## src/rtl/atm_txn_engine_if.sv

```systemverilog
// Request/response handshake bundle for atm_txn_engine.
// The master drives requests and accepts responses; the slave is the engine.
interface atm_txn_engine_if #(
    parameter int ACCT_W = 4,
    parameter int AMT_W  = 10
);
    logic              req_valid;
    logic              req_ready;
    logic [1:0]        select;
    logic [ACCT_W-1:0] origin_account_number;
    logic [ACCT_W-1:0] purpose_account_number;
    logic [AMT_W-1:0]  transfer_amount;
    logic              resp_valid;
    logic              resp_ready;
    logic [1:0]        result;
    logic [AMT_W-1:0]  inventory_result;

    modport master (
        output req_valid, select, origin_account_number, purpose_account_number,
               transfer_amount, resp_ready,
        input  req_ready, resp_valid, result, inventory_result
    );

    modport slave (
        input  req_valid, select, origin_account_number, purpose_account_number,
               transfer_amount, resp_ready,
        output req_ready, resp_valid, result, inventory_result
    );
endinterface

```

## src/rtl/atm_txn_engine.sv

```systemverilog
// Clocked ATM transaction engine: balance register file plus IDLE/LOOKUP/EXEC/RESP FSM.
// Define ATM_TXN_STATS_EN to add saturating ok_count/fail_count outputs.
module atm_txn_engine #(
    parameter int N_ACCOUNTS   = 12,
    parameter int ACCT_W       = 4,
    parameter int AMT_W        = 10,
    parameter int INIT_BALANCE = 100
) (
    input  logic              clk,
    input  logic              rst,
    atm_txn_engine_if.slave   bus
`ifdef ATM_TXN_STATS_EN
    ,
    output logic [15:0]       ok_count,
    output logic [15:0]       fail_count
`endif
);
    typedef enum logic [1:0] {IDLE, LOOKUP, EXEC, RESP} state_t;

    localparam logic [1:0]        RES_OK  = 2'b00;
    localparam logic [1:0]        RES_NSF = 2'b01;
    localparam logic [1:0]        RES_INV = 2'b10;
    localparam logic [1:0]        RES_OVF = 2'b11;
    localparam logic [ACCT_W:0]   N_LIM   = (ACCT_W+1)'(N_ACCOUNTS);
    localparam logic [AMT_W:0]    AMT_MAX = {1'b0, {AMT_W{1'b1}}};

    function automatic logic [15:0] sat_inc(input logic [15:0] v);
        return (v == 16'hFFFF) ? v : v + 16'd1;
    endfunction

    state_t            state;
    logic [AMT_W-1:0]  bal [N_ACCOUNTS];

    logic [1:0]        sel_p0;
    logic [ACCT_W-1:0] org_p0, pur_p0;
    logic [AMT_W-1:0]  amt_p0;
    logic              org_ok_p1, pur_ok_p1;
    logic [AMT_W-1:0]  org_bal_p1, pur_bal_p1;

    logic              org_ok, pur_ok;
    logic [1:0]        res_x;
    logic [AMT_W-1:0]  inv_x, org_new, pur_new;
    logic              org_we, pur_we;

    assign org_ok = {1'b0, org_p0} < N_LIM;
    assign pur_ok = {1'b0, pur_p0} < N_LIM;

    // Stage p0: capture request on accept; stage p1: range check and balance read
    always_ff @(posedge clk) begin
        if (state == IDLE && bus.req_valid && bus.req_ready) begin
            sel_p0 <= bus.select;
            org_p0 <= bus.origin_account_number;
            pur_p0 <= bus.purpose_account_number;
            amt_p0 <= bus.transfer_amount;
        end
        if (state == LOOKUP) begin
            org_ok_p1  <= org_ok;
            pur_ok_p1  <= pur_ok;
            org_bal_p1 <= org_ok ? bal[org_p0] : '0;
            pur_bal_p1 <= pur_ok ? bal[pur_p0] : '0;
        end
    end

    // Stage p2: decide the outcome from the looked-up balances
    always_comb begin
        res_x   = RES_OK;
        inv_x   = '0;
        org_we  = 1'b0;
        pur_we  = 1'b0;
        org_new = org_bal_p1 - amt_p0;
        pur_new = pur_bal_p1 + amt_p0;
        unique case (sel_p0)
            2'b00: ;
            2'b01: begin
                if (!org_ok_p1) res_x = RES_INV;
                else            inv_x = org_bal_p1;
            end
            2'b10: begin
                if (!org_ok_p1) begin
                    res_x = RES_INV;
                end else if (amt_p0 > org_bal_p1) begin
                    res_x = RES_NSF;
                    inv_x = org_bal_p1;
                end else begin
                    org_we = 1'b1;
                    inv_x  = org_new;
                end
            end
            default: begin
                if (!org_ok_p1 || !pur_ok_p1) begin
                    res_x = RES_INV;
                    inv_x = org_ok_p1 ? org_bal_p1 : '0;
                end else if (org_p0 == pur_p0) begin
                    inv_x = org_bal_p1;
                end else if (amt_p0 > org_bal_p1) begin
                    res_x = RES_NSF;
                    inv_x = org_bal_p1;
                end else if (({1'b0, pur_bal_p1} + {1'b0, amt_p0}) > AMT_MAX) begin
                    res_x = RES_OVF;
                    inv_x = org_bal_p1;
                end else begin
                    org_we = 1'b1;
                    pur_we = 1'b1;
                    inv_x  = org_new;
                end
            end
        endcase
    end

    always_ff @(posedge clk or posedge rst) begin
        if (rst) begin
            state                <= IDLE;
            bus.req_ready        <= 1'b1;
            bus.resp_valid       <= 1'b0;
            bus.result           <= RES_OK;
            bus.inventory_result <= '0;
            for (int i = 0; i < N_ACCOUNTS; i++) bal[i] <= AMT_W'(INIT_BALANCE);
`ifdef ATM_TXN_STATS_EN
            ok_count   <= '0;
            fail_count <= '0;
`endif
        end else begin
            unique case (state)
                IDLE: begin
                    if (bus.req_valid) begin
                        state         <= LOOKUP;
                        bus.req_ready <= 1'b0;
                    end
                end
                LOOKUP: state <= EXEC;
                EXEC: begin
                    if (org_we) bal[org_p0] <= org_new;
                    if (pur_we) bal[pur_p0] <= pur_new;
                    bus.result           <= res_x;
                    bus.inventory_result <= inv_x;
                    bus.resp_valid       <= 1'b1;
                    state                <= RESP;
`ifdef ATM_TXN_STATS_EN
                    if (sel_p0 != 2'b00) begin
                        if (res_x == RES_OK) ok_count   <= sat_inc(ok_count);
                        else                 fail_count <= sat_inc(fail_count);
                    end
`endif
                end
                default: begin
                    if (bus.resp_ready) begin
                        bus.resp_valid <= 1'b0;
                        bus.req_ready  <= 1'b1;
                        state          <= IDLE;
                    end
                end
            endcase
        end
    end
endmodule

```

## src/flat_wrapper.sv

```systemverilog
// flat-port wrapper written by rule: the top's interface ports become plain ports
module atm_txn_engine_flat 
#(
    parameter int N_ACCOUNTS   = 12,
    parameter int ACCT_W       = 4,
    parameter int AMT_W        = 10,
    parameter int INIT_BALANCE = 100
)
  (clk, rst, bus_req_valid, bus_select, bus_origin_account_number, bus_purpose_account_number, bus_transfer_amount, bus_resp_ready, bus_req_ready, bus_resp_valid, bus_result, bus_inventory_result);
  atm_txn_engine_if #(.ACCT_W(ACCT_W), .AMT_W(AMT_W)) bus_i ();
  input  logic clk;
  input  logic rst;
  input wire logic [$bits(bus_i.req_valid)-1:0] bus_req_valid;
  input wire logic [$bits(bus_i.select)-1:0] bus_select;
  input wire logic [$bits(bus_i.origin_account_number)-1:0] bus_origin_account_number;
  input wire logic [$bits(bus_i.purpose_account_number)-1:0] bus_purpose_account_number;
  input wire logic [$bits(bus_i.transfer_amount)-1:0] bus_transfer_amount;
  input wire logic [$bits(bus_i.resp_ready)-1:0] bus_resp_ready;
  output wire logic [$bits(bus_i.req_ready)-1:0] bus_req_ready;
  output wire logic [$bits(bus_i.resp_valid)-1:0] bus_resp_valid;
  output wire logic [$bits(bus_i.result)-1:0] bus_result;
  output wire logic [$bits(bus_i.inventory_result)-1:0] bus_inventory_result;
  assign bus_i.req_valid = bus_req_valid;
  assign bus_i.select = bus_select;
  assign bus_i.origin_account_number = bus_origin_account_number;
  assign bus_i.purpose_account_number = bus_purpose_account_number;
  assign bus_i.transfer_amount = bus_transfer_amount;
  assign bus_i.resp_ready = bus_resp_ready;
  assign bus_req_ready = bus_i.req_ready;
  assign bus_resp_valid = bus_i.resp_valid;
  assign bus_result = bus_i.result;
  assign bus_inventory_result = bus_i.inventory_result;
  atm_txn_engine #(.N_ACCOUNTS(N_ACCOUNTS), .ACCT_W(ACCT_W), .AMT_W(AMT_W), .INIT_BALANCE(INIT_BALANCE)) u_core (.clk(clk), .rst(rst), .bus(bus_i));
endmodule
```

## config.mk

```make
export PLATFORM = asap7
export DESIGN_NAME = atm_txn_engine_flat
export DESIGN_NICKNAME = d
export VERILOG_FILES = /design/src/rtl/atm_txn_engine_if.sv /design/src/rtl/atm_txn_engine.sv /design/src/flat_wrapper.sv
export SDC_FILE = /design/constraint.sdc
export NUM_CORES = 1
export LEC_CHECK = 0
export BUFFER_PORTS_ARGS = -buffer_cell BUFx4_ASAP7_75t_R
export CORE_UTILIZATION = 60
export CORNER = WC
export CTS_CLUSTER_DIAMETER = 40
export DETAILED_ROUTE_END_ITERATION = 12
export PLACE_DENSITY = 0.9
export RECOVER_POWER = 50
export SYNTH_ARGS = -nofsm -noshare
export SYNTH_HDL_FRONTEND = slang
export SYNTH_SLANG_ARGS = --single-unit
```

## constraint.sdc

```tcl
# times in ps, capacitances in fF
create_clock -name clk -period 2380 [get_ports clk]
set_clock_uncertainty 5 [all_clocks]
set_input_delay 119 -clock clk [delete_from_list [all_inputs] [get_ports clk]]
set_output_delay 119 -clock clk [all_outputs]
set_load 1 [all_outputs]
```

==> results.ini, run 1 <==
[synth]
synth.cell_area_um2 = 196.2
ys_seq_elements = 178
synth_area_leader_cell = DFFASRHQNx1_ASAP7_75t_R
netlist-cell-type-count = 52
netlist_top_cells_count = 174 x NAND2x1_ASAP7_75t_R, 139 x AO21x1_ASAP7_75t_R, 136 x DFFASRHQNx1_ASAP7_75t_R, 135 x BUFx2_ASAP7_75t_R, 134 x INVx1_ASAP7_75t_R
synth_most_common_cell = NAND2x1_ASAP7_75t_R
yosysWarnings = 1
synth.avg_cell_area_um2 = 0.1276
portion_of_the_post_synthesis_area_used_by_sequential_elements_pct = 32.52
primary_ff_master_synth = DFFASRHQNx1_ASAP7_75t_R
async_flop_share_pct = 76.40
post_synthesis_cells = 1538
top_post_synthesis_cells_by_area = DFFASRHQNx1_ASAP7_75t_R 26%, NAND2x1_ASAP7_75t_R 7.8%, OA211x2_ASAP7_75t_R 7.5%, DFFHQNx1_ASAP7_75t_R 6.2%, AO21x1_ASAP7_75t_R 6.2%
synth_top_area_share_pct = 26.27

[layout]
flow.area_growth_from_synthesis_pct = 3.730
antenna_diodes = 0
drive_above_1_share_pct = 29.03
num-nets-final = 1615

[critical_path]
critical_path.endpoint_type = flop
critPathArrivalTime_ps = 1046
worstSetupPathType = reg2reg
rrSetupSlack_ps = 1421
worst_setup_path_endpoint = u_core.bal[101]
crit_path_cell_trace = BUFx2 -> AND2x2 -> AND3x1 -> AND2x2 -> AO32x1 -> INVx1 -> AOI22x1
slowest_stage = DFFHQNx1_ASAP7_75t_R
path_common_cell = AND2x2_ASAP7_75t_R
terminus_of_the_critical_flop_to_flop_path = u_core.bal[101]
worst_r2r_startpoint = u_core.pur_p0[1]
max_fanout_on_critical_path = 40
worstSetupStartpoint = u_core.pur_p0[1]
worstRegToRegCells = 7
critical_path.startpoint_type = flop
critical_path_required_ps = 2466
slowest_delay_ps = 241

[clock_network]
cts_post_setup_buffers_inserted = 0
post_cts_hold_buffer_count = 0
post_cts_resized = 0
cts_buffer_depth = 2
number_of_buffers_added_by_the_clock_tree_synthesis_step = 17
clock_tree_from_tritoncts = built
clkLatencyLatePin_ps = 132
cts-root-buf = BUFx4_ASAP7_75t_R
clk_pin_slew_ps = 26
clock-sinks = 178
cts.htree.levels = 4

[floorplan]
design.core.area_um2 = 321.4
die_h_um = 20.08
floorplan.rows = 66
start_util_pct = 61.05
io-pin-count = 38
floorplan.die_area_um2 = 403.3
fp.dieW_um = 20.08

[place]
io_buffer_count = 37
globalplace.congestion = 0.6898
detailedPlacementHpwl_um = 3817

[sta]
finalHoldViolCount = 0
tns_ps = 0
period_minus_slack_ps = 959.5
slew_viol_final = 165
timing_worst_slew_pin_value_ps = 790.9
setup_violations = 0
unrepaired_setup_endpoints_after_global_routing = no
timing.final.crit_share_pct = 40.31
maxSlewHeadroom_pct = -147.2
fmax_mhz = 1042

[flow_run]
drv_cap = 1

[routing]
drt_wl_total_um = 5518
vias = 16000
viasPerCell = 9.228
drt_pre_antenna_iters = 4
detail_route.drc_violations = 0
ant_nets = 0
avgRoutedWirePerCell_um = 3.182
detailedRoute.firstIterationViolations = 794

[global_route]
first_global_vias = 14100
grtUsageTotal_pct = 16.14
largest_net_degree_at_the_start_of_global_routing = 71
first_pass_grt_wire_length_um = 7969
grt_overflow_total = 0

[hold_path]
min_path_type = in2reg

[run_status]
violated_checks = capacitance limit, slew limit
status = finished, violations left

sequential cells by signal, summed over array words and instances, names as in the netlist:
| register | flops |
|---|---|
| u_core.amt_p0 | 10 |
| u_core.org_bal_p1 | 10 |
| u_core.bus.resp_valid | 1 |
| u_core.pur_bal_p1 | 10 |
| u_core.org_ok_p1 | 1 |
| u_core.state | 2 |
| u_core.pur_p0 | 4 |
| u_core.sel_p0 | 2 |
| u_core.bus.req_ready | 1 |
| u_core.org_p0 | 4 |
| u_core.bus.result | 2 |
| u_core.pur_ok_p1 | 1 |
| u_core.bus.inventory_result | 10 |
| u_core.bal | 120 |
cell usage in the layout, fill, tap and decap left out, types with 3 or more instances in the layout:
cell / n
BUFx2_ASAP7_75t_R: 24
OA222x2_ASAP7_75t_R: 4
AOI22x1_ASAP7_75t_R: 17
DFFASRHQNx1_ASAP7_75t_R: 136
AO211x2_ASAP7_75t_R: 7
NAND3x1_ASAP7_75t_R: 7
DFFHQNx1_ASAP7_75t_R: 40
BUFx4_ASAP7_75t_R: 38
XNOR2x2_ASAP7_75t_R: 28
MAJx2_ASAP7_75t_R: 8
OR2x2_ASAP7_75t_R: 22
OA31x2_ASAP7_75t_R: 4
BUFx4f_ASAP7_75t_R: 3
AND3x1_ASAP7_75t_R: 27
INVx5_ASAP7_75t_R: 4
TIEHIx1_ASAP7_75t_R: 136
OA21x2_ASAP7_75t_R: 72
BUFx10_ASAP7_75t_R: 17
OA211x2_ASAP7_75t_R: 126
BUFx5_ASAP7_75t_R: 3
XOR2x2_ASAP7_75t_R: 13
OR3x1_ASAP7_75t_R: 55
AO221x1_ASAP7_75t_R: 6
OAI21x1_ASAP7_75t_R: 11
INVx1_ASAP7_75t_R: 133
AO31x2_ASAP7_75t_R: 4
AO22x1_ASAP7_75t_R: 47
NAND2x1_ASAP7_75t_R: 174
AOI21x1_ASAP7_75t_R: 22
NOR2x1_ASAP7_75t_R: 70
AO21x1_ASAP7_75t_R: 139
OAI22x1_ASAP7_75t_R: 5
AO32x1_ASAP7_75t_R: 87
AND5x1_ASAP7_75t_R: 4
AND4x1_ASAP7_75t_R: 12
AND4x2_ASAP7_75t_R: 7
AND2x2_ASAP7_75t_R: 60
critical path: cells and delay by family, from the launching register on:
kind / cells / cell delay [ps]
and+or+nand+nor: 3 / 222
AOI/OAI and AO/OA: 2 / 156
buffers and inverters: 2 / 262
DFF: 1 / 241
how the worst min path moves through the flow:
stage	from	endpoint	slack, ps	cells after the start
after detailed placement	u_core.bus.result[0]	u_core.bus.result[0]	78	1
after global routing	bus_transfer_amount[6]	u_core.amt_p0[6]	18	2
after global placement	u_core.bus.result[0]	u_core.bus.result[0]	78	1
final	bus_transfer_amount[4]	u_core.amt_p0[4]	25	2
after CTS	bus_transfer_amount[5]	u_core.amt_p0[5]	23	2
after floorplan	u_core.bus.result[0]	u_core.bus.result[0]	74	1
area by class of cell:
type	instances	area, um2
fillers	1564	117.9
multi-input cells	1060	113.3
flip-flops and latches	178	63.85
tie cells	136	5.949
inverters	135	5.934
repair buffers	61	5.657
clock buffers	26	4.491
well taps	132	3.849
clock inverters	6	0.5540
routing by layer:
metal	vias up	routed length [um]	GRT usage (%)
M7	-	4	0.1110
M6	2	30	0.3261
M5	23	312	5.790
M4	299	1208	8.099
M3	2040	2644	32.75
M2	8208	1316	32.30
M1	5430	-	-
per-stage QoR:
stage	std cells	utilization [%]	cell area, um2	hold slack [ps]	setup WS (ps)
after global placement	1702	61.79	198.6	77.66	1511
final	1734	63.33	203.5	25.25	1421
after detailed placement	1702	61.79	198.6	78.26	1495
after CTS	1734	63.36	203.7	22.80	1485
after floorplan	1673	-	202.1	74.06	1330
after global routing	1734	63.33	203.5	18.04	1410
logic make-up after synthesis:
group	count (synthesis)	share of synthesized area (%)
DFF	178	32.52
adders and majority gates	10	0.7431
and+or+nand+nor	449	21.01
xor gates and xnor gates	41	3.351
other	1	0.02229
AOI/OAI and AO/OA	560	32.61
buffers and inverters	299	9.741
Power of run 1 is not shown: default switching activity piles up to over one toggle a cycle in this logic, so the estimate is an artifact.
==> inputs of run 2 (changes only) <==
==> constraint.sdc (replaced) <==
# times in ps, capacitances in fF
create_clock -name clk -period 930 [get_ports clk]
set_clock_uncertainty 5 [all_clocks]
set_input_delay 46.5 -clock clk [delete_from_list [all_inputs] [get_ports clk]]
set_output_delay 46.5 -clock clk [all_outputs]
set_load 1 [all_outputs]
==> run 2 against run 1 <==
Against the previous run:
- the run ends with slew limit unresolved
- count of clock-buffer cells in the layout shrank 7
- hold slack got worse by 19 ps
- maximum frequency increased by 11%
- worst setup slack lost 1400 ps
- sequential cell count did not move
- utilization rose by 1.7 points
- first-iteration DRC count decreased by 13%
- largest cell class unchanged
==> results.ini, run 2 (synthesis gave the netlist of run 1 again) <==
[clock_network]
cts_post_setup_buffers_inserted = 0
clock_tree_from_tritoncts = built
post_cts_hold_buffer_count = 46
number_of_buffers_added_by_the_clock_tree_synthesis_step = 17
cts_buffer_depth = 2
cts.htree.levels = 4
clkLatencyLatePin_ps = 134
clk_pin_slew_ps = 29
clock-sinks = 178
cts-root-buf = BUFx4_ASAP7_75t_R
post_cts_resized = 0

[hold_path]
min_path_type = in2reg
holdPathStages = 4
holdPathEnd = u_core.sel_p0[1]
holdCritStartpoint = bus_select[1]

[critical_path]
critical_path.startpoint_type = flop
worstRegToRegCells = 12
terminus_of_the_critical_flop_to_flop_path = u_core.bal[101]
worst_r2r_startpoint = u_core.pur_bal_p1[0]
path_common_cell = OA21x2_ASAP7_75t_R
critPathArrivalTime_ps = 956
crit_path_cell_trace = NOR2x1 -> FAx1 -> MAJx2 -> MAJx2 -> OA21x2 -> OA21x2 -> OA21x2 -> BUFx2 -> AND2x2 -> AO32x1 -> INVx1 -> AOI22x1
critical_path_required_ps = 1021
slowest_stage = DFFHQNx1_ASAP7_75t_R
rrSetupSlack_ps = 65
slowest_delay_ps = 121
worstSetupPathType = reg2reg
critical_path.endpoint_type = flop
max_fanout_on_critical_path = 16

[routing]
ant_nets = 0
detail_route.drc_violations = 0
drt_wl_total_um = 5553
drt_pre_antenna_iters = 5
viasPerCell = 9.211
detailedRoute.firstIterationViolations = 691
avgRoutedWirePerCell_um = 3.109
vias = 16450

[floorplan]
fp.dieW_um = 20.08
design.core.area_um2 = 321.4
start_util_pct = 61.05
io-pin-count = 38
die_h_um = 20.08
floorplan.die_area_um2 = 403.3
floorplan.rows = 66

[sta]
timing_worst_slew_pin_value_ps = 425.5
slew_viol_final = 58
fmax_mhz = 1156
unrepaired_setup_endpoints_after_global_routing = no
setup_violations = 0
maxSlewHeadroom_pct = -32.97
timing.final.crit_share_pct = 92.99
period_minus_slack_ps = 864.8
finalHoldViolCount = 0
tns_ps = 0

[run_status]
violated_checks = slew limit
status = finished, violations left

[layout]
fillerInstances = 1502
layout.cell_area.non_filler_um2 = 208.9
layout_commonest_cell = NAND2x1_ASAP7_75t_R
commonest_cells_after_routing_fill_and_taps_aside = 174 x NAND2x1_ASAP7_75t_R, 139 x AO21x1_ASAP7_75t_R, 136 x DFFASRHQNx1_ASAP7_75t_R, 136 x TIEHIx1_ASAP7_75t_R, 133 x INVx1_ASAP7_75t_R
largest_register = u_core.bal
largest_register_ff_count = 120
flow.area_growth_from_synthesis_pct = 6.449
num-nets-final = 1667
antenna_diodes = 0
drive_above_1_share_pct = 31.32

[place]
globalplace.congestion = 0.6681
io_buffer_count = 37
post_dp_cell_area_um2 = 199.1
detailedPlacementHpwl_um = 3836

[flow_run]
drv_cap = 0

[global_route]
grtUsageTotal_pct = 16.27
largest_net_degree_at_the_start_of_global_routing = 88
first_global_vias = 14290
grt_overflow_total = 0
first_pass_grt_wire_length_um = 8117

[run 2: changes by cell type in the layout (fill, tap and decap cells not counted), moves of 2 or more]
cell	delta
BUFx4f_ASAP7_75t_R	-3
BUFx6f_ASAP7_75t_R	+2
BUFx24_ASAP7_75t_R	+2
BUFx3_ASAP7_75t_R	+3
INVx6_ASAP7_75t_R	+2
BUFx8_ASAP7_75t_R	-2
CKINVDCx5p33_ASAP7_75t_R	+4
BUFx2_ASAP7_75t_R	+46
BUFx5_ASAP7_75t_R	-2
[run 2: through the flow]
stage          instances  worst slack [ps]  hold slack, ps  utilization (%)
2_1_floorplan       1673             237.8           54.23                -
3_3_place_gp        1707             114.4           77.58            61.95
3_5_place_dp        1707             94.94           79.06            61.95
4_1_cts             1785             83.80           2.191            64.98
5_1_grt             1786             47.01          0.1579            64.99
6_report            1786             65.18           6.229            64.99
[run 2: layout make-up]
cell class | instances | area (um2) | area share [%]
timing repair buffer | 113 | 9.550 | 4.572
tie | 136 | 5.949 | 2.848
sequential | 178 | 63.88 | 30.58
clock buffer | 19 | 4.243 | 2.031
clock inverter | 13 | 2.158 | 1.033
multi-input combinational | 1060 | 113.3 | 54.22
tap | 132 | 3.849 | 1.843
inverter | 135 | 5.992 | 2.869
[run 2: worst max-delay path by stage]
stage	from	to	slack, ps	cells after the start
final	u_core.pur_bal_p1[0]	u_core.bal[101]	65	12
after global placement	u_core.amt_p0[1]	u_core.bal[106]	114	12
after global routing	u_core.amt_p0[1]	u_core.bal[101]	47	12
after floorplan	u_core.amt_p0[1]	u_core.bal[81]	238	12
after detailed placement	u_core.amt_p0[1]	u_core.bal[104]	95	12
after CTS	u_core.amt_p0[1]	u_core.bal[104]	84	12
[run 2: routing by layer]
layer | wire length, um | global-route usage (%) | vias to the layer above
M7 | 1 | 0 | -
M6 | 18 | 0 | 2
M5 | 345 | 6.271 | 26
M4 | 1160 | 7.666 | 296
M3 | 2651 | 32.61 | 2085
M2 | 1375 | 33.42 | 8507
M1 | - | - | 5535
[run 2: worst max-delay path: cells and delay by family, from the launching register on]
family | cells | cell delay, ps
compound gates | 5 | 315
fa+ha+maj | 3 | 149
buf+inv | 2 | 139
flops | 1 | 121
simple gates | 2 | 89
Power of run 2 is left out for the same reason.
==> inputs of run 3 (changes only) <==
--- a/config.mk
+++ b/config.mk
@@ -6,11 +6,11 @@
 export NUM_CORES = 1
 export LEC_CHECK = 0
 export BUFFER_PORTS_ARGS = -buffer_cell BUFx4_ASAP7_75t_R
-export CORE_UTILIZATION = 60
+export CORE_UTILIZATION = 55
 export CORNER = WC
 export CTS_CLUSTER_DIAMETER = 40
 export DETAILED_ROUTE_END_ITERATION = 12
-export PLACE_DENSITY = 0.9
+export PLACE_DENSITY = 0.85
 export RECOVER_POWER = 50
 export SYNTH_ARGS = -nofsm -noshare
 export SYNTH_HDL_FRONTEND = slang
==> run 3 against run 2 <==
Against the previous run:
- the run ends with capacitance limit, slew limit unresolved
- global-route usage decreased by 1.4 points
- via count about the same
- design area increased by 0.39%
- sequential share of layout area decreased by 0.12 points
- final cell count increased by 1.3%
- register-to-register slack improved by 45 ps
- utilization decreased by 5.3 points
- wire length decreased by 1.7%
- sequential cell count unchanged
- critical path depth unchanged
==> results.ini, run 3 (synthesis gave the netlist of run 1 again) <==
[routing]
detail_route.drc_violations = 0
wire_length_the_detailed_router_placed_on_m2_um = 1493
viasPerCell = 9.082
detailedRoute.firstIterationViolations = 737
route.m3.wl_um = 2623
ant_nets = 0
drt_wl_total_um = 5458
drt_pre_antenna_iters = 4
m4WireLength_um = 1046
vias = 16440
avgRoutedWirePerCell_um = 3.015

[floorplan]
fp.dieW_um = 20.89
start_util_pct = 55.89
design.core.area_um2 = 351.1
die_h_um = 20.89
io-pin-count = 38
floorplan.die_area_um2 = 436.3
floorplan.rows = 69

[clock_network]
cts-root-buf = BUFx4_ASAP7_75t_R
post_cts_resized = 0
cts.htree.levels = 4
clkLatencyLatePin_ps = 135
cts_buffer_depth = 2
clock-sinks = 178
clock_tree_from_tritoncts = built
clk_pin_slew_ps = 26
number_of_buffers_added_by_the_clock_tree_synthesis_step = 17

[global_route]
grt_overflow_total = 0
global_route.usage.m2_pct = 31.92
first_global_vias = 13730
global_route.usage.m4_pct = 6.248
grtUsageTotal_pct = 14.83
globalRoute.busiestLayer = M2
largest_net_degree_at_the_start_of_global_routing = 74
first_pass_grt_wire_length_um = 7937
m3_usage_pct = 29.48

[critical_path]
max_fanout_on_critical_path = 18
critical_path.startpoint_type = flop
worst_setup_path_endpoint = u_core.bal[67]
rrSetupSlack_ps = 110
worstSetupPathType = reg2reg
critical_path.endpoint_type = flop
crit_path_cell_trace = INVx1 -> FAx1 -> MAJx2 -> MAJx2 -> OA21x2 -> OA21x2 -> AO21x2 -> AND5x2 -> AOI22x1 -> BUFx2 -> NAND2x1 -> OA21x2
critPathArrivalTime_ps = 936
slowest_delay_ps = 120
critical_path.n_buffers_inverters = 2
worstRegToRegCells = 12
path_common_cell = OA21x2_ASAP7_75t_R
cpLargestDelayFamily = compound AO/OA/AOI/OAI gates
slowest_stage = AOI22x1_ASAP7_75t_R
worstSetupStartpoint = u_core.amt_p0[1]
critical_path_required_ps = 1046
worst_r2r_startpoint = u_core.amt_p0[1]
terminus_of_the_critical_flop_to_flop_path = u_core.bal[67]
worst-path-stages = 12

[sta]
maxSlewHeadroom_pct = -211.8
slew_viol_final = 107
finalHoldViolCount = 0
unrepaired_setup_endpoints_after_global_routing = no
fmax_mhz = 1220
tns_ps = 0
timing.final.crit_share_pct = 88.16
setup_violations = 0
timing_worst_slew_pin_value_ps = 997.7
period_minus_slack_ps = 819.9

[layout]
flow.area_growth_from_synthesis_pct = 6.866
antenna_diodes = 0
num-nets-final = 1686
largest_register_ff_count = 120
commonest_cells_after_routing_fill_and_taps_aside = 174 x NAND2x1_ASAP7_75t_R, 139 x AO21x1_ASAP7_75t_R, 136 x DFFASRHQNx1_ASAP7_75t_R, 136 x TIEHIx1_ASAP7_75t_R, 134 x INVx1_ASAP7_75t_R
fillerInstances = 1694
seqCellArea_um2 = 63.88
multiInputGateArea_um2 = 113.3
layout_commonest_cell = NAND2x1_ASAP7_75t_R
drive_above_1_share_pct = 32.00
largest_register = u_core.bal

[run_status]
violated_checks = capacitance limit, slew limit
status = finished, violations left

[hold_path]
min_path_type = in2reg

[flow_run]
drv_cap = 1

[place]
io_buffer_count = 37
globalplace.congestion = 0.6489
detailedPlacementHpwl_um = 3813

==> run 3: cell count changes in the layout (fill, tap and decap cells not counted), sizes merged <==
cell,delta
BUF,+19
INV,-1
==> run 3: routing by layer <==
| metal | share of wire (%) | vias to the layer above |
|---|---|---|
| M1 | - | 5571 |
| M2 | 27 | 8687 |
| M3 | 48 | 1931 |
| M4 | 19 | 238 |
| M5 | 5.1 | 11 |
| M6 | 0.27 | 0 |
| M7 | 0 | - |
==> run 3: worst register-to-register path: stages, from the launching register on <==
cell	delay (ps)
DFFHQNx1_ASAP7_75t_R	101
INVx1_ASAP7_75t_R	57
FAx1_ASAP7_75t_R	59
MAJx2_ASAP7_75t_R	55
MAJx2_ASAP7_75t_R	47
OA21x2_ASAP7_75t_R	46
OA21x2_ASAP7_75t_R	47
AO21x2_ASAP7_75t_R	70
AND5x2_ASAP7_75t_R	75
AOI22x1_ASAP7_75t_R	121
BUFx2_ASAP7_75t_R	83
NAND2x1_ASAP7_75t_R	15
OA21x2_ASAP7_75t_R	28
==> run 3: area by class of cell <==
| cell class | count | area share, % |
|---|---|---|
| multi-input cells | 1060 | 54.01 |
| flip-flops and latches | 178 | 30.46 |
| repair buffers | 132 | 5.201 |
| tie cells | 136 | 2.837 |
| inverters | 135 | 2.823 |
| well taps | 138 | 1.919 |
| clock buffers | 19 | 1.787 |
| clock inverters | 12 | 0.9595 |
==> run 3: worst min-delay path by stage <==
| stage | from | slack, ps | endpoint | cells past startpoint |
|---|---|---|---|---|
| after floorplan | bus_transfer_amount[6] | 54 | u_core.amt_p0[6] | 1 |
| after global placement | u_core.bus.result[0] | 77 | u_core.bus.result[0] | 1 |
| after detailed placement | u_core.bus.result[0] | 78 | u_core.bus.result[0] | 1 |
| after CTS | bus_transfer_amount[8] | 0.08 | u_core.amt_p0[8] | 4 |
| after global routing | bus_transfer_amount[0] | 0.04 | u_core.amt_p0[0] | 4 |
| final | bus_transfer_amount[3] | 5 | u_core.amt_p0[3] | 4 |
==> run 3: per-stage QoR <==
stage                     hold slack [ps]  std cells  area [um2]  setup slack [ps]  util, %
after floorplan                     54.23       1673       202.1             237.8        -
after global placement              76.97       1718       199.6             149.4    56.85
after detailed placement            78.49       1718       199.6             140.5    56.85
after CTS                         0.08107       1798       208.9             122.8    59.51
after global routing              0.04434       1810       209.7             98.49    59.72
final                               4.591       1810       209.7             110.1    59.72
==> run 3: timing repair <==
| action | CTS | global route |
|---|---|---|
| hold endpoints to repair | 88 | 12 |
| setup buffers | 0 | 0 |
| setup endpoints to repair | 0 | 0 |
| hold buffers | 49 | 12 |
Power of run 3 is left out for the same reason.
